===== config.mk =====
export PLATFORM = asap7
export DESIGN_NAME = imem_loader_flat
export DESIGN_NICKNAME = d
export VERILOG_FILES = /design/src/rtl/imem_loader_if.sv /design/src/rtl/imem_loader.sv /design/src/flat_wrapper.sv
export SDC_FILE = /design/constraint.sdc
export NUM_CORES = 1
export LEC_CHECK = 0
export BUFFER_PORTS_ARGS = -buffer_cell BUFx4_ASAP7_75t_R
export CAP_MARGIN = 25
export CORE_UTILIZATION = 53
export CORNER = BC
export CTS_CLUSTER_DIAMETER = 8
export DETAILED_ROUTE_END_ITERATION = 6
export GPL_TIMING_DRIVEN = 0
export PLACE_DENSITY = 0.87
export REMOVE_ABC_BUFFERS = 1
export SLEW_MARGIN = 25
export SYNTH_ARGS = -nofsm -noshare
export SYNTH_HDL_FRONTEND = slang
export SYNTH_SLANG_ARGS = --single-unit

===== constraint.sdc =====
# times in ps, capacitances in fF
create_clock -name CLK -period 226 [get_ports CLK]
set_clock_uncertainty 5 [all_clocks]
set_input_delay 45.2 -clock CLK [delete_from_list [all_inputs] [get_ports CLK]]
set_output_delay 45.2 -clock CLK [all_outputs]
set_load 0.5 [all_outputs]

===== src/rtl/imem_loader_if.sv =====
// Byte-stream input and instruction-memory write port of the program loader.
//
// Stream handshake: a byte moves on a rising clock edge exactly when in_valid
// and in_ready are both high. The source holds in_data stable while in_valid is
// high and not yet accepted. in_ready depends only on loader state, never on
// in_valid. mem_we is a one-cycle write strobe that qualifies mem_addr and
// mem_wdata.
interface imem_loader_if #(
    parameter int ADDR_WIDTH = 6
);
    logic                  in_valid;
    logic [7:0]            in_data;
    logic                  in_ready;
    logic                  mem_we;
    logic [ADDR_WIDTH-1:0] mem_addr;
    logic [31:0]           mem_wdata;

    // Byte source and memory side.
    modport master (
        output in_valid, in_data,
        input  in_ready, mem_we, mem_addr, mem_wdata
    );

    // Loader side.
    modport slave (
        input  in_valid, in_data,
        output in_ready, mem_we, mem_addr, mem_wdata
    );
endinterface


===== src/rtl/imem_loader.sv =====
// Program loader: takes a framed little-endian byte stream (16-bit word count,
// 4*N data bytes, XOR checksum byte), writes the assembled 32-bit words
// sequentially into instruction memory and holds the core in reset until a
// frame has loaded with a matching checksum.
module imem_loader #(
    parameter int ADDR_WIDTH = 6
) (
    input  logic          CLK,
    input  logic          RST,
    input  logic          start,
    imem_loader_if.slave  bus,
    output logic          core_rst,
    output logic          done,
    output logic          err,
    output logic [15:0]   loaded_words,
    output logic [2:0]    dbg_state
);

    // Largest legal word count; a frame may fill the memory exactly.
    localparam logic [16:0] DEPTH = 17'(2 ** ADDR_WIDTH);

    typedef enum logic [2:0] {
        CNT_LO = 3'd0,
        CNT_HI = 3'd1,
        DATA   = 3'd2,
        CSUM   = 3'd3,
        DONE   = 3'd4,
        ERR    = 3'd5
    } state_t;

    state_t                state;
    state_t                state_next;
    logic [15:0]           count;
    logic [1:0]            byte_idx;
    logic [23:0]           word_buf;
    logic [7:0]            csum;
    logic                  mem_we_q;
    logic [ADDR_WIDTH-1:0] mem_addr_q;
    logic [31:0]           mem_wdata_q;
    logic [15:0]           loaded_q;

    logic                  in_ready;
    logic                  accept;
    logic [15:0]           full_count;
    logic                  last_word;

    // Bytes are taken in every frame-parsing state, refused once a verdict is out.
    assign in_ready   = (state == CNT_LO) || (state == CNT_HI) ||
                        (state == DATA)   || (state == CSUM);
    assign accept     = bus.in_valid && in_ready;
    // Count as it will be once the high byte currently on the bus lands.
    assign full_count = {bus.in_data, count[7:0]};
    // loaded_q already counts every word completed before the one in flight.
    assign last_word  = (loaded_q + 16'd1) == count;

    // State register.
    always_ff @(posedge CLK or posedge RST) begin
        if (RST) begin
            state <= CNT_LO;
        end else begin
            state <= state_next;
        end
    end

    // Next-state decode: frame parsing, verdict, and restart from a verdict.
    always_comb begin
        state_next = state;
        case (state)
            CNT_LO: begin
                if (accept) state_next = CNT_HI;
            end
            CNT_HI: begin
                if (accept) begin
                    if ({1'b0, full_count} > DEPTH) begin
                        state_next = ERR;
                    end else if (full_count == 16'd0) begin
                        state_next = CSUM;
                    end else begin
                        state_next = DATA;
                    end
                end
            end
            DATA: begin
                if (accept && (byte_idx == 2'd3) && last_word) state_next = CSUM;
            end
            CSUM: begin
                if (accept) state_next = (bus.in_data == csum) ? DONE : ERR;
            end
            DONE, ERR: begin
                if (start) state_next = CNT_LO;
            end
            default: state_next = CNT_LO;
        endcase
    end

    // Datapath: count capture, word assembly, checksum, registered write strobe.
    always_ff @(posedge CLK or posedge RST) begin
        if (RST) begin
            count       <= 16'd0;
            byte_idx    <= 2'd0;
            word_buf    <= 24'd0;
            csum        <= 8'd0;
            mem_we_q    <= 1'b0;
            mem_addr_q  <= '0;
            mem_wdata_q <= 32'd0;
            loaded_q    <= 16'd0;
        end else begin
            mem_we_q <= 1'b0;
            case (state)
                CNT_LO: begin
                    if (accept) count[7:0] <= bus.in_data;
                end
                CNT_HI: begin
                    if (accept) count[15:8] <= bus.in_data;
                end
                DATA: begin
                    if (accept) begin
                        csum     <= csum ^ bus.in_data;
                        byte_idx <= byte_idx + 2'd1;
                        case (byte_idx)
                            2'd0: word_buf[7:0]   <= bus.in_data;
                            2'd1: word_buf[15:8]  <= bus.in_data;
                            2'd2: word_buf[23:16] <= bus.in_data;
                            default: begin
                                // Fourth byte completes the word: write it next cycle.
                                mem_we_q    <= 1'b1;
                                mem_addr_q  <= loaded_q[ADDR_WIDTH-1:0];
                                mem_wdata_q <= {bus.in_data, word_buf};
                                loaded_q    <= loaded_q + 16'd1;
                            end
                        endcase
                    end
                end
                DONE, ERR: begin
                    if (start) begin
                        loaded_q <= 16'd0;
                        csum     <= 8'd0;
                        byte_idx <= 2'd0;
                    end
                end
                default: ;
            endcase
        end
    end

    assign bus.in_ready  = in_ready;
    assign bus.mem_we    = mem_we_q;
    assign bus.mem_addr  = mem_addr_q;
    assign bus.mem_wdata = mem_wdata_q;
    assign loaded_words  = loaded_q;
    assign done          = (state == DONE);
    assign err           = (state == ERR);
    assign core_rst      = (state != DONE);
    assign dbg_state     = state;

endmodule


===== src/flat_wrapper.sv =====
// flat-port wrapper written by rule: the top's interface ports become plain ports
module imem_loader_flat 
#(
    parameter int ADDR_WIDTH = 6
)
  (CLK, RST, start, core_rst, done, err, loaded_words, dbg_state, bus_in_valid, bus_in_data, bus_in_ready, bus_mem_we, bus_mem_addr, bus_mem_wdata);
  imem_loader_if #(.ADDR_WIDTH(ADDR_WIDTH)) bus_i ();
  input  logic CLK;
  input  logic RST;
  input  logic start;
  output logic core_rst;
  output logic done;
  output logic err;
  output logic [15:0] loaded_words;
  output logic [2:0] dbg_state;
  input wire logic [$bits(bus_i.in_valid)-1:0] bus_in_valid;
  input wire logic [$bits(bus_i.in_data)-1:0] bus_in_data;
  output wire logic [$bits(bus_i.in_ready)-1:0] bus_in_ready;
  output wire logic [$bits(bus_i.mem_we)-1:0] bus_mem_we;
  output wire logic [$bits(bus_i.mem_addr)-1:0] bus_mem_addr;
  output wire logic [$bits(bus_i.mem_wdata)-1:0] bus_mem_wdata;
  assign bus_i.in_valid = bus_in_valid;
  assign bus_i.in_data = bus_in_data;
  assign bus_in_ready = bus_i.in_ready;
  assign bus_mem_we = bus_i.mem_we;
  assign bus_mem_addr = bus_i.mem_addr;
  assign bus_mem_wdata = bus_i.mem_wdata;
  imem_loader #(.ADDR_WIDTH(ADDR_WIDTH)) u_core (.CLK(CLK), .RST(RST), .start(start), .bus(bus_i), .core_rst(core_rst), .done(done), .err(err), .loaded_words(loaded_words), .dbg_state(dbg_state));
endmodule

===== asap7_excerpts/config.mk =====
# From asap7/config.mk (excerpt)
# A value set with ?= is a default, which the design's own settings replace.
export DONT_USE_CELLS          = *x1p*_ASAP7* *xp*_ASAP7*
export DONT_USE_CELLS          += SDF* ICG*
export PLACE_DENSITY ?= 0.60
export MIN_ROUTING_LAYER       ?= M2
export MIN_CLK_ROUTING_LAYER   ?= M4
export MAX_ROUTING_LAYER       ?= M7

===== asap7_excerpts/tech.lef =====
# From asap7/lef/asap7_tech_1x_201209.lef (excerpt)
LAYER M1
  TYPE ROUTING ;
  DIRECTION VERTICAL ;
  PITCH 0.036 ;
  WIDTH 0.018 ;
END M1
LAYER M2
  TYPE ROUTING ;
  DIRECTION HORIZONTAL ;
  WIDTH 0.018 ;
  PITCH 0.045 0.036 ;
END M2
LAYER M3
  TYPE ROUTING ;
  DIRECTION VERTICAL ;
  PITCH 0.036 ;
  WIDTH 0.018 ;
END M3
LAYER M4
  TYPE ROUTING ;
  DIRECTION HORIZONTAL ;
  PITCH 0.048 ;
  WIDTH 0.024 ;
END M4
LAYER M5
  TYPE ROUTING ;
  DIRECTION VERTICAL ;
  PITCH 0.048 ;
  WIDTH 0.024 ;
END M5
LAYER M6
  TYPE ROUTING ;
  DIRECTION HORIZONTAL ;
  PITCH 0.064 ;
  WIDTH 0.032 ;
END M6
LAYER M7
  TYPE ROUTING ;
  DIRECTION VERTICAL ;
  PITCH 0.064 ;
  WIDTH 0.032 ;
  TYPE ROUTING ;
  DIRECTION VERTICAL ;
END M7
# From asap7/lef/asap7sc7p5t_28_R_1x_220121a.lef (excerpt)
SITE asap7sc7p5t
  CLASS CORE ;
  SIZE 0.054 BY 0.270 ;
END asap7sc7p5t

===== asap7_excerpts/setRC.tcl =====
# From asap7/setRC.tcl (excerpt)
# kohm/um and fF/um, for estimates until the routed wires are extracted.
set_layer_rc -layer M2 -resistance 4.62311E-02 -capacitance 1.84542E-01
set_layer_rc -layer M3 -resistance 3.63251E-02 -capacitance 1.53955E-01
set_layer_rc -layer M4 -resistance 2.03083E-02 -capacitance 1.89434E-01
set_layer_rc -layer M5 -resistance 1.93005E-02 -capacitance 1.71593E-01
set_layer_rc -layer M6 -resistance 1.18619E-02 -capacitance 1.76146E-01
set_layer_rc -layer M7 -resistance 1.25311E-02 -capacitance 1.47030E-01
set_wire_rc -signal -resistance 3.23151E-02 -capacitance 1.73323E-01
set_wire_rc -clock -resistance 5.13971E-02 -capacitance 1.44549E-01

===== asap7_excerpts/cells.lib =====
/* Parts of the Liberty data used for synthesis and timing (excerpt, values as in the source). It
   holds, for a selection of cell families, the type with the most instances after synthesis of the
   first run. Some cells of the worst setup path after layout of the first run are included. Delay
   tables are given for some arcs of that path, cut to the rows and columns near its slews and
   loads. Where several tables fit an arc's edges, the slowest sets its delay; tables that set no
   delay on this path are left out. The other tables are samples, cut to their first index points.
   All files have the units and conditions of the first. Everything else is left out. */
/* asap7/lib/NLDM/asap7sc7p5t_INVBUF_RVT_FF_nldm_220122.lib.gz */
library (asap7sc7p5t_INVBUF_RVT_FF_nldm_211120) {
  delay_model : table_lookup;
  capacitive_load_unit (1,ff);
  leakage_power_unit : "1pW";
  time_unit : "1ps";
  voltage_unit : "1V";
  input_threshold_pct_fall : 50;
  input_threshold_pct_rise : 50;
  nom_temperature : 0;
  nom_voltage : 0.77;
  output_threshold_pct_fall : 50;
  output_threshold_pct_rise : 50;
  slew_lower_threshold_pct_fall : 10;
  slew_lower_threshold_pct_rise : 10;
  slew_upper_threshold_pct_fall : 90;
  slew_upper_threshold_pct_rise : 90;
  operating_conditions (PVT_0P77V_0C) {
    process : 1;
    temperature : 0;
    voltage : 0.77;
  }
  lu_table_template (delay_template_7x7_x1) {
    variable_1 : input_net_transition;
    variable_2 : total_output_net_capacitance;
  }
  cell (BUFx6f_ASAP7_75t_R) {
    area : 0.1458;
    pin (Y) {
      direction : output;
      function : "A";
      timing () {
        related_pin : "A";
        timing_sense : positive_unate;
        timing_type : combinational;
        cell_fall (delay_template_7x7_x1) {
          index_1 ("20, 40, 80");
          index_2 ("2.88, 5.76");
          values ( \
            "16.4406, 18.0847", \
            "20.8547, 22.59", \
            "27.0463, 28.9333" \
          );
        }
      }
    }
    pin (A) {
      direction : input;
      capacitance : 1.33316;
    }
  }
  cell (INVx1_ASAP7_75t_R) {
    area : 0.04374;
    leakage_power () {
      value : 32.6162;
    }
    pin (Y) {
      direction : output;
      function : "!A";
    }
    pin (A) {
      direction : input;
      capacitance : 0.683716;
    }
  }
}
/* asap7/lib/NLDM/asap7sc7p5t_OA_RVT_FF_nldm_211120.lib.gz */
library (asap7sc7p5t_OA_RVT_FF_nldm_211120) {
  lu_table_template (delay_template_7x7_x1) {
    variable_1 : input_net_transition;
    variable_2 : total_output_net_capacitance;
  }
  power_lut_template (power_template_7x7_x1) {
    variable_1 : input_transition_time;
    variable_2 : total_output_net_capacitance;
  }
  cell (OA21x2_ASAP7_75t_R) {
    area : 0.10206;
    leakage_power () {
      value : 118.393;
    }
    pin (Y) {
      direction : output;
      function : "(A1 * B) + (A2 * B)";
      timing () {
        related_pin : "B";
        timing_sense : positive_unate;
        timing_type : combinational;
        when : "(A1 * !A2)";
        cell_rise (delay_template_7x7_x1) {
          index_1 ("5, 10");
          index_2 ("1.44, 2.88");
          values ( \
            "16.2206, 18.7715", \
            "17.1387, 19.688" \
          );
        }
      }
      internal_power () {
        related_pin : "B";
        when : "(!A1 * A2)";
        rise_power (power_template_7x7_x1) {
          index_1 ("5, 10, 20");
          index_2 ("1.44, 2.88");
          values ( \
            "0.2211, 0.231332", \
            "0.215092, 0.224645", \
            "0.210249, 0.217085" \
          );
        }
      }
    }
    pin (A1) {
      direction : input;
      capacitance : 0.618357;
    }
    pin (A2) {
      direction : input;
      capacitance : 0.64849;
    }
    pin (B) {
      direction : input;
      capacitance : 0.636321;
    }
  }
}
/* asap7/lib/NLDM/asap7sc7p5t_SIMPLE_RVT_FF_nldm_211120.lib.gz */
library (asap7sc7p5t_SIMPLE_RVT_FF_nldm_250407) {
  lu_table_template (delay_template_7x7) {
    variable_1 : input_net_transition;
    variable_2 : total_output_net_capacitance;
  }
  cell (AND4x1_ASAP7_75t_R) {
    area : 0.10206;
    pin (Y) {
      direction : output;
      function : "(A * B * C * D)";
      timing () {
        related_pin : "D";
        timing_sense : positive_unate;
        timing_type : combinational;
        cell_rise (delay_template_7x7) {
          index_1 ("10, 20, 40");
          index_2 ("0.72, 1.44");
          values ( \
            "22.1376, 25.022", \
            "23.1777, 26.0617", \
            "24.6138, 27.5692" \
          );
        }
      }
    }
    pin (A) {
      direction : input;
      capacitance : 0.65759;
    }
    pin (B) {
      direction : input;
      capacitance : 0.613859;
    }
    pin (C) {
      direction : input;
      capacitance : 0.612111;
    }
    pin (D) {
      direction : input;
      capacitance : 0.630056;
    }
  }
  cell (NAND2x1_ASAP7_75t_R) {
    area : 0.08748;
    cell_leakage_power : 73.0228;
    leakage_power () {
      value : 73.0228;
    }
    pin (Y) {
      direction : output;
      function : "(!A) + (!B)";
    }
    pin (A) {
      direction : input;
      capacitance : 1.07898;
    }
    pin (B) {
      direction : input;
      capacitance : 1.08055;
    }
  }
  cell (OR4x2_ASAP7_75t_R) {
    area : 0.11664;
    pin (Y) {
      direction : output;
      function : "(A) + (B) + (C) + (D)";
      timing () {
        related_pin : "B";
        timing_sense : positive_unate;
        timing_type : combinational;
        cell_fall (delay_template_7x7) {
          index_1 ("20, 40, 80");
          index_2 ("2.88, 5.76");
          values ( \
            "36.2135, 41.4584", \
            "40.6596, 45.8911", \
            "47.8801, 53.2879" \
          );
        }
      }
    }
    pin (A) {
      direction : input;
      capacitance : 0.656953;
    }
    pin (B) {
      direction : input;
      capacitance : 0.61397;
    }
    pin (C) {
      direction : input;
      capacitance : 0.611683;
    }
    pin (D) {
      direction : input;
      capacitance : 0.629715;
    }
  }
  cell (XNOR2x2_ASAP7_75t_R) {
    area : 0.16038;
    pin (Y) {
      direction : output;
      function : "(A * B) + (!A * !B)";
      timing () {
        related_pin : "B";
        timing_sense : non_unate;
        timing_type : combinational;
        cell_rise (delay_template_7x7) {
          index_1 ("5, 10, 20");
          index_2 ("1.44, 2.88");
          values ( \
            "20.2804, 22.5535", \
            "21.748, 24.0141", \
            "24.3823, 26.647" \
          );
        }
      }
    }
    pin (A) {
      direction : input;
      capacitance : 1.08224;
    }
    pin (B) {
      direction : input;
      capacitance : 1.01434;
    }
  }
}
/* asap7/lib/NLDM/asap7sc7p5t_SEQ_RVT_FF_nldm_220123.lib */
library (asap7sc7p5t_SEQ_RVT_FF_nldm_220123) {
  lu_table_template (delay_template_7x7) {
    variable_1 : input_net_transition;
    variable_2 : total_output_net_capacitance;
  }
  power_lut_template (passive_power_template_7x1) {
    variable_1 : input_transition_time;
  }
  cell (DFFASRHQNx1_ASAP7_75t_R) {
    area : 0.37908;
    leakage_power () {
      value : 190.671;
    }
    pin (QN) {
      direction : output;
      function : "IQN";
      timing () {
        related_pin : "CLK";
        timing_sense : non_unate;
        timing_type : rising_edge;
        cell_fall (delay_template_7x7) {
          index_1 ("10, 20, 40");
          index_2 ("0.72, 1.44, 2.88, 5.76");
          values ( \
            "38.0546, 41.9779, 48.2945, 57.9249", \
            "40.8568, 44.7739, 51.0991, 60.73", \
            "45.0069, 48.9207, 55.2367, 64.8754" \
          );
        }
      }
    }
    pin (CLK) {
      direction : input;
      capacitance : 0.503152;
      internal_power () {
        when : "(!D * !RESETN * !SETN * !QN)";
        rise_power (passive_power_template_7x1) {
          index_1 ("5, 10, 20");
          values ( \
            "0.3345, 0.32966, 0.324972" \
          );
        }
      }
    }
    pin (D) {
      direction : input;
      capacitance : 0.623429;
    }
    pin (RESETN) {
      direction : input;
      capacitance : 0.802909;
    }
    pin (SETN) {
      direction : input;
      capacitance : 1.16446;
    }
    ff (IQN,IQNN) {
      clear : "!SETN";
      clocked_on : "CLK";
      next_state : "!D";
      preset : "!RESETN";
    }
  }
}

### Use of the excerpt's cells after synthesis of the first run

Instances and area:

| cell type | count | area (um^2) |
|---|---|---|
| DFFASRHQNx1 | 108 | 40.941 |
| OA21x2 | 87 | 8.879 |
| INVx1 | 81 | 3.543 |
| NAND2x1 | 75 | 6.561 |
| XNOR2x2 | 20 | 3.208 |
| AND4x1 | 4 | 0.408 |
| BUFx6f | 2 | 0.292 |
| OR4x2 | 2 | 0.233 |
| other types (26) | 202 | 19.537 |
| all cells | 581 | 83.602 |

### Worst setup path after layout of the first run, arc by arc

With extracted wires. A load is pins plus wire; the timer also models wire resistance, so a delay can differ from the table's value at that load.

| launch | value |
|---|---|
| path type | reg2reg |
| clock arrival at the launching flip-flop | 49.1 ps |

Arcs:

| cell type | pins | edges | wire delay to the input (ps) | input transition (ps) | fanout | output load (fF) | cell delay (ps) | arrival at the output (ps) |
|---|---|---|---|---|---|---|---|---|
| DFFASRHQNx1 | CLK to QN | rise to fall | 0.0 | 22.3 | 2 | 2.33 | 49.0 | 98.1 |
| OR4x2 | B to Y | fall to fall | 0.4 | 24.6 | 5 | 5.44 | 41.4 | 139.9 |
| BUFx6f | A to Y | fall to fall | 1.1 | 23.9 | 5 | 4.21 | 17.9 | 158.9 |
| OR3x2 | A to Y | fall to fall | 0.5 | 7.8 | 2 | 1.77 | 24.1 | 183.5 |
| XNOR2x2 | B to Y | fall to rise | 0.1 | 11.0 | 1 | 0.74 | 20.9 | 204.5 |
| OA21x2 | B to Y | rise to rise | 0.1 | 6.8 | 1 | 0.87 | 15.5 | 220.1 |
| AND4x1 | B to Y | rise to rise | 0.1 | 8.0 | 1 | 1.16 | 22.6 | 242.8 |
| AND4x1 | D to Y | rise to rise | 0.2 | 13.0 | 1 | 1.28 | 24.6 | 267.6 |
| OA21x2 | A2 to Y | rise to rise | 0.2 | 13.8 | 1 | 0.68 | 16.3 | 284.0 |

| end of the path | value |
|---|---|
| arrival | 284.1 ps |
| data required time | 257.9 ps |
| setup slack | -26.2 ps |

==> results of run 1 <==
==> metal layers <==
layer  global-route usage, %  up-vias  routed length (um)
M2                      22.5     3357                 578
M6                         0        0                   0
M1                         -     2196                   -
M4                      2.18       54                 222
M3                      20.9      472                 928
M7                         0        -                   0
M5                      2.37        0                  41
==> power breakdown <==
group / internal, uW / switching (uW) / leakage, uW / total (uW)
combinational: 445 / 300 / 0.0464 / 744
sequential: 676 / 116 / 0.0124 / 792
clock: 210 / 234 / 0.00164 / 444
==> logic make-up (layout without fill, tap and decap cells) <==
| logic type | after synthesis | after routing | share of synthesized area [%] |
|---|---|---|---|
| compound gates | 170 | 170 | 20.9 |
| buf+inv | 124 | 228 | 8.30 |
| flops | 108 | 108 | 49.0 |
| xor+xnor | 28 | 28 | 5.42 |
| other cells | 1 | 108 | 0.0523 |
| simple gates | 150 | 151 | 16.3 |
==> sequential cells by signal (all words and copies together), names as in the netlist <==
name,cells
u_core.bus.mem_wdata,32
u_core.word_buf,24
u_core.byte_idx,2
u_core.loaded_words,16
u_core.bus.mem_we,1
u_core.dbg_state,3
u_core.count,16
u_core.bus.mem_addr,6
u_core.csum,8
==> stage by stage <==
step                      setup slack, ps  utilization [%]  power (uW)
after CTS                           -29.3             64.7        1930
final                               -26.2             66.9        1980
after global placement               -354             61.1        1460
after detailed placement             -150             61.9        1470
after floorplan                      -268                -        1320
after global routing                -25.6             66.9        2030
==> layout make-up <==
type / instances / area (um2)
Tap cell: 92 / 2.68
Fill cell: 711 / 51.5
Clock inverter: 2 / 0.160
Multi-Input combinational cell: 349 / 36.0
Sequential cell: 108 / 40.9
Tie cell: 108 / 4.72
Timing Repair Buffer: 131 / 14.0
Inverter: 81 / 3.70
Clock buffer: 14 / 1.85
==> synth_stat cells (2+ instances only) <==
library cell / instances / area [um2]
OA21x2: 87 / 8.88
NOR3x1: 2 / 0.321
OR3x2: 3 / 0.306
BUFx2: 35 / 2.55
XOR2x2: 5 / 0.802
INVx1: 81 / 3.54
DFFASRHQNx1: 108 / 40.9
XNOR2x2: 20 / 3.21
NOR2x1: 9 / 0.787
OR5x1: 2 / 0.233
AND4x1: 4 / 0.408
OR2x2: 8 / 0.700
OR3x1: 16 / 1.40
OR4x1: 6 / 0.612
AO21x1: 43 / 3.76
OR4x2: 2 / 0.233
AND3x1: 16 / 1.40
XNOR2x1: 3 / 0.525
BUFx3: 5 / 0.437
BUFx6f: 2 / 0.292
AOI21x1: 6 / 0.700
OA211x2: 4 / 0.467
AO32x1: 11 / 1.28
NAND2x1: 75 / 6.56
OAI21x1: 15 / 1.75
AND2x2: 5 / 0.437
==> path summary, 6_finish.rpt <==
| check | endpoint | slack (ps) |
|---|---|---|
| min reg2reg | u_core.bus.mem_addr[0] | 35 |
| min in group CLK | u_core.dbg_state[2] | 17 |
| max | u_core.dbg_state[0] | -26 |
| min | u_core.bus.mem_wdata[14] | 6 |
| max in group asynchronous | u_core.count[7] | 143 |
| max reg2reg | u_core.dbg_state[0] | -26 |
==> repair_timing <==
action,in CTS,in global routing
cloned,1,3
gates resized for setup,13,5
endpoints found under the setup margin,93,56
setup buffers,22,29
pin swaps,9,15
==> impl_metrics.yaml, run 1 <==
clock_network:
  cts_sinks: 108
  clkTransAtPathRegs_ps: 22
  numCtsBuffers: 9
  ctsHoldBuffers: 0
  htree_levels: 3
  cts_tree: "done"
  clockRootBuffer: "BUFx4"
  cts_buffer_depth: 2
  clock_latency_ps: 50
sta:
  fin_crit_sh_pct: 112
  hold_slack_ps: 6.37
  final.setup.tns_ps: -27.9
  finalMaxSlewViolations: 0
  tightest_slew_ps: 104
  setup_ws_ps: -26.2
  timing.fmax_ghz: 3.97
  setup_violations: 2
  hold_viol_final: 0
  relSlewSlack_pct: 67.4
  fin_crit_ps: 252
  grt_setup_unrepaired: "yes"
critical_path:
  reg2regPathDepth: 8
  cp_slowest_cell: "DFFASRHQNx1"
  crit_fanout: 5
  endpoint_kind: "flop"
  criticalPathCategory: "flop to flop"
  crit_chain: "OR4x2 -> BUFx6f -> OR3x2 -> XNOR2x2 -> OA21x2 -> AND4x1 -> AND4x1 -> OA21x2"
  worstPathRequired_ps: 258
  critPathMaxStageDelay_ps: 49
  startpoint_type: "flop"
  worstPathArrival_ps: 284
  reg2reg_from: "u_core.loaded_words[1]"
  crit_family: "simple AND/OR/NAND/NOR gates"
  cp.buffers_inverters: 1
  critical_path_depth: 8
  startpoint: "u_core.loaded_words[1]"
grt:
  grt_pass1_vias: 5430
  grt_max_degree: 42
  grt_usage_pct: 9.87
  overflow: 0
  grt_first_pass_wirelength_um: 2700
floorplanning:
  die_w_um: 14.6
  die_h_um: 14.6
  io-pin-count: 74
  core_area_um2: 156
  start_util_pct: 53.7
  core.rowCount: 46
  dieArea_um2: 212
synthesis:
  synthesis.area_um2: 83.6
  synth_area_per_cell_um2: 0.144
  synthCells: 581
  seq_area_frac_synth_pct: 49.0
  synthArstFlopShare_pct: 100
  ys_ff_latch: 108
  synth_ff_type: "DFFASRHQNx1"
  ys_types: 34
  synth_warnings: 1
final_layout:
  layout_common_cells: "DFFASRHQNx1 (108), TIEHIx1 (108), OA21x2 (87)"
  final_cell_area_um2: 104
  final_layout_size_suffix_gt1_share_pct: 37.3
  antenna_cells: 0
  nets: 800
  stdcell_count: 885
  syn_to_final_growth_pct: 24.5
worst_hold_path:
  hold_path_class: "primary input to asynchronous set/reset pin"
placed_design:
  post_dp_cell_area_um2: 96.3
  dpl.cell_count: 814
  place_hpwl_um: 1140
  gp_congestion: 0.543
  port_buffers: 73
route:
  wl_um: 1770
  drc: 0
  first_pass_iters: 4
  ant_nets: 0
  dr_total_vias: 6079
  drt_iter0_drc: 146
  wire_per_inst_um: 2.00
  viasPerCell: 6.87
outcome:
  status: "finished with violations"
  violations: "setup timing"
power_and_ir_drop:
  ir_worst_vdd_mv: 6.07
  p_leak_uw: 0.0604
  power_density_mw_per_mm2: 19000
job:
  cap_violations: 0
(Power assumes the default switching activity.)
==> run 2: changes to the inputs <==
==> constraint.sdc (replaced) <==
# times in ps, capacitances in fF
create_clock -name CLK -period 226 [get_ports CLK]
set_clock_uncertainty 5 [all_clocks]
set_input_delay 11.3 -clock CLK [delete_from_list [all_inputs] [get_ports CLK]]
set_output_delay 11.3 -clock CLK [all_outputs]
set_load 0.5 [all_outputs]
==> run 2 against run 1 <==
  * The run still ends with setup timing unresolved
  * Global-route usage grew 0.57 points
  * Critical path depth did not move
  * Sequential power hardly changed
  * First-iteration DRC count up 18%
  * Highest routed layer is now M6
==> impl_metrics.yaml, run 2 (synthesis results as in run 1) <==
critical_path:
  reg2reg_from: "u_core.loaded_words[1]"
  rr_endpoint: "u_core.dbg_state[0]"
  crit_fanout: 5
  critical_path_depth: 8
  startpoint_type: "flop"
  worstPathRequired_ps: 258
  reg2regPathDepth: 8
  cp_slowest_cell: "DFFASRHQNx1"
  crit_chain: "OR4x2 -> BUFx6f -> OR3x2 -> XNOR2x2 -> OA21x2 -> AND4x1 -> AND4x1 -> OA21x2"
  endpoint_kind: "flop"
  criticalPathCategory: "flop to flop"
  cp.buffers_inverters: 1
  critPathMaxStageDelay_ps: 48
  r2r_slack_ps: -25
  crit_family: "simple AND/OR/NAND/NOR gates"
  worstPathArrival_ps: 284
sta:
  setup_ws_ps: -25.5
  grt_setup_unrepaired: "yes"
  hold_viol_final: 0
  finalMaxSlewViolations: 0
  setup_violations: 3
  tightest_slew_ps: 106
  fin_crit_ps: 251
  timing.fmax_ghz: 3.98
  hold_slack_ps: 8.24
  fin_crit_sh_pct: 111
  relSlewSlack_pct: 67.0
route:
  drc: 0
  first_pass_iters: 4
  wire_per_inst_um: 2.02
  ant_nets: 0
  wl_m2_um: 570
  viasPerCell: 6.83
  routed-wl-m4_um: 236
  drt_iter0_drc: 173
  wl_um: 1810
  dr_total_vias: 6089
  dr_wl_m3_um: 952
grt:
  overflow: 0
  grt_max_degree: 42
  grt_first_pass_wirelength_um: 2830
  grt_pass1_vias: 5594
  grt_usage_pct: 10.4
floorplanning:
  core_area_um2: 156
  dieArea_um2: 212
  core.rowCount: 46
  io-pin-count: 74
  die_h_um: 14.6
  start_util_pct: 53.7
  die_w_um: 14.6
final_layout:
  fillCellCount: 718
  antenna_cells: 0
  final_layout_size_suffix_gt1_share_pct: 37.5
  largest_reg_flops: 32
  syn_to_final_growth_pct: 24.1
  layout_common_cells: "DFFASRHQNx1 (108), TIEHIx1 (108), OA21x2 (87)"
  nets: 807
outcome:
  violations: "setup timing"
  status: "finished with violations"
clock_network:
  cts_buffer_depth: 2
  cts_tree: "done"
  clkTransAtPathRegs_ps: 23
  cts_sinks: 108
  numCtsBuffers: 9
  clock_latency_ps: 50
  clockRootBuffer: "BUFx4"
  htree_levels: 3
power_and_ir_drop:
  power.total_uw: 1940
  combPwrFrac_pct: 36.1
  clockPowerShare_pct: 23.0
  ir_worst_vdd_mv: 6.00
  power_switching_uw: 638
  p_sw_share_pct: 32.9
  power_density_mw_per_mm2: 18700
  p_int_uw: 1300
  p_leak_uw: 0.0582
  seqPwrFrac_pct: 40.9
worst_hold_path:
  hold_path_class: "primary input to flop"
  whs_endpoint: "u_core.byte_idx[1]"
  hold_start: "start"
  min_path_cells: 5
placed_design:
  gp_congestion: 0.543
  pre_cts_slack_ps: -150
  place_hpwl_um: 1140
  port_buffers: 73
job:
  cap_violations: 0
==> run 2: cell count changes in the layout (fill, tap and decap cells not counted), sizes merged <==
| cell | previous run | this run |
|---|---|---|
| BUF | 145 | 152 |
==> run 2: power groups by stage <==
stage	Combinational, uW	Clock (uW)	Sequential (uW)
3_5_place_dp	640	0	825
6_report	702	446	794
5_1_grt	729	464	800
2_1_floorplan	508	0	810
3_3_place_gp	628	0	828
4_1_cts	698	446	791
==> run 2: tightest hold or removal path, stage by stage <==
cell,delay (ps)
BUFx2,10
BUFx4,18
AOI21x1,10
BUFx3,14
AND2x2,14
==> run 2: layer usage <==
layer	share of wire (%)	track usage, %	vias up
M6	0.17	0	0
M1	-	-	2210
M4	13	2.31	59
M2	32	23.8	3367
M5	2.4	2.56	2
M7	0	0	-
M3	53	22.1	451
==> run 2: repair_timing <==
action | 4_1_cts | 5_1_grt
hold buffers | 31 | 1
gates resized for setup | 9 | 2
endpoints found under the setup margin | 90 | 15
setup buffers | 20 | 8
pin swaps | 9 | 10
cloned | 1 | 1
hold endpoints to repair | 90 | 5
==> run 2: per-stage QoR <==
stage          cells  instance area (um2)  TNS, ps  util (%)
4_1_cts          882                  103    -29.3      66.1
6_report         892                  104    -28.0      66.7
3_3_place_gp     810                 95.0   -19608      61.1
3_5_place_dp     814                 96.3    -7506      61.9
2_1_floorplan    645                 84.9    -9746         -
5_1_grt          892                  104    -35.0      66.7
==> run 2: worst max-delay path by stage <==
stage                                       from                     end  slack [ps]
final                     u_core.loaded_words[1]     u_core.dbg_state[0]         -25
after global routing      u_core.loaded_words[1]     u_core.dbg_state[0]         -26
after CTS                 u_core.loaded_words[0]     u_core.dbg_state[0]         -29
after detailed placement     u_core.dbg_state[2]  u_core.loaded_words[2]        -150
after global placement       u_core.dbg_state[2]  u_core.loaded_words[4]        -354
after floorplan              u_core.dbg_state[2]  u_core.loaded_words[4]        -268
==> run 2: final cells by class <==
| type | count | area, um2 | share of cell area [%] |
|---|---|---|---|
| well taps | 92 | 2.68 | 2.59 |
| tie cells | 108 | 4.72 | 4.55 |
| clock inverters | 2 | 0.160 | 0.155 |
| repair buffers | 138 | 13.8 | 13.3 |
| clock buffers | 14 | 1.85 | 1.78 |
| multi-input cells | 349 | 36.0 | 34.7 |
| flip-flops and latches | 108 | 40.9 | 39.5 |
| inverters | 81 | 3.63 | 3.50 |
==> run 3: changes to the inputs <==
clock period = 220 ps   (was 226 ps; I/O delays follow)
==> run 3 against run 2 <==
  * The flow still finishes with violations (setup timing)
  * Total power rose by 3.2%
  * Via count is 1.4% higher
  * Count of clock-buffer cells in the layout unchanged
  * Core utilization up 0.33 points
  * Combinational power is 4.1% higher
  * Clock power grew 3%
  * Flip-flop and latch count unchanged
  * Die area stayed put
  * Final area up 0.49%
  * Register-to-register slack got worse by 6 ps
  * Final cell count rose by 0.45%
==> impl_metrics.yaml, run 3 (synthesis results as in run 1) <==
route:
  wire_per_inst_um: 2.03
  wl_um: 1820
  ant_nets: 0
  drc: 0
  first_pass_iters: 4
  drt_iter0_drc: 155
  viasPerCell: 6.89
  dr_total_vias: 6174
grt:
  grt_pass1_vias: 5616
  overflow: 0
  grt_first_pass_wirelength_um: 2850
  m2_usage_pct: 24.0
  grt_max_degree: 42
  grt.m3_usage_pct: 22.3
  grtUsagem4_pct: 2.27
  busiest_layer: "M2"
  grt_usage_pct: 10.5
sta:
  relSlewSlack_pct: 66.6
  fin_crit_ps: 251
  grt_setup_unrepaired: "yes"
  setup_violations: 2
  timing.fmax_ghz: 3.98
  setup_ws_ps: -31.2
  final.setup.tns_ps: -37.5
  fin_crit_sh_pct: 114
  finalMaxSlewViolations: 0
  hold_viol_final: 0
  tightest_slew_ps: 107
  hold_slack_ps: 7.39
floorplanning:
  die_h_um: 14.6
  die_w_um: 14.6
  dieArea_um2: 212
  core.rowCount: 46
  io-pin-count: 74
  start_util_pct: 53.7
  core_area_um2: 156
worst_hold_path:
  hold_path_class: "primary input to flop"
placed_design:
  post_dp_cell_area_um2: 96.3
  dpl.cell_count: 814
  pre_cts_slack_ps: -156
  gp_congestion: 0.543
  port_buffers: 73
  place_hpwl_um: 1140
critical_path:
  worstPathRequired_ps: 252
  endpoint_kind: "flop"
  startpoint_type: "flop"
  critPathMaxStageDelay_ps: 48
  cp_slowest_cell: "DFFASRHQNx1"
  crit_chain: "OR4x2 -> BUFx6f -> OR3x2 -> XNOR2x2 -> OA21x2 -> AND4x1 -> AND4x1 -> OA21x2"
  worstPathArrival_ps: 284
  criticalPathCategory: "flop to flop"
  crit_fanout: 5
final_layout:
  nets: 811
  final_cell_area_um2: 104
  layout_common_cells: "DFFASRHQNx1 (108), TIEHIx1 (108), OA21x2 (87)"
  final_layout_size_suffix_gt1_share_pct: 37.8
  stdcell_count: 896
  antenna_cells: 0
  largest_reg_flops: 32
  syn_to_final_growth_pct: 24.7
job:
  cap_violations: 0
clock_network:
  htree_levels: 3
  clkTransAtPathRegs_ps: 24
  clockRootBuffer: "BUFx4"
  cts_buffer_depth: 2
  cts_sinks: 108
  clock_latency_ps: 50
  numCtsBuffers: 9
  cts_tree: "done"
power_and_ir_drop:
  p_leak_uw: 0.0588
  ir_worst_vdd_mv: 6.20
  power_density_mw_per_mm2: 19200
outcome:
  status: "finished with violations"
  violations: "setup timing"
[run 3: changes by cell type in the layout (fill, tap and decap cells not counted)]
cell	before	now
BUFx6f	2	3
BUFx8	5	6
INVx5	1	0
INVx6	0	1
BUFx3	26	28
[run 3: report_power, final]
part           switching [uW]  internal (uW)
sequential                120            695
combinational             296            435
clock                     242            216
total                     658           1350
[run 3: layer usage]
layer | routed length, um | vias to the layer above
M7 | 0 | -
M3 | 955 | 489
M2 | 583 | 3409
M5 | 42 | 3
M1 | - | 2218
M6 | 3 | 0
M4 | 232 | 55
[run 3: path summary, 6_finish.rpt]
kind	from	to	slack, ps	cells past startpoint
max	u_core.loaded_words[1]	u_core.dbg_state[0]	-31	8
min reg2reg	u_core.bus.mem_addr[0]	u_core.bus.mem_addr[0]	36	1
max reg2reg	u_core.loaded_words[1]	u_core.dbg_state[0]	-31	8
max in group asynchronous	RST	u_core.loaded_words[10]	138	6
min in group asynchronous	RST	u_core.bus.mem_wdata[9]	11	5
min	start	u_core.byte_idx[1]	7	5
[run 3: timing repair]
action	4_1_cts	5_1_grt
hold buffers	32	0
pin swaps	9	10
setup endpoints to repair	90	11
hold endpoints to repair	93	0
setup buffers	20	11
gates resized for setup	10	2
cloned	2	1
[run 3: stage by stage]
step	power [uW]	utilization [%]
finish	2000	67.0
floorplan	1350	-
detailed placement	1510	61.9
global placement	1500	61.1
global route	2060	67.0
CTS	1990	66.2
[run 3: critical path, delay by kind of cell, from the launching register on]
kind	cells	cell delay [ps]
DFF	1	48
and+or+nand+nor	4	112
AOI/OAI and AO/OA	2	32
buffers and inverters	1	18
xor gates and xnor gates	1	21
[run 3: final cells by class]
class	count	area [um2]
inverter	81	3.65
clock inverter	2	0.160
tie	108	4.72
timing repair buffer	142	14.3
fill	727	51.3
sequential	108	40.9
tap	92	2.68
multi-input combinational	349	36.0
clock buffer	14	1.85
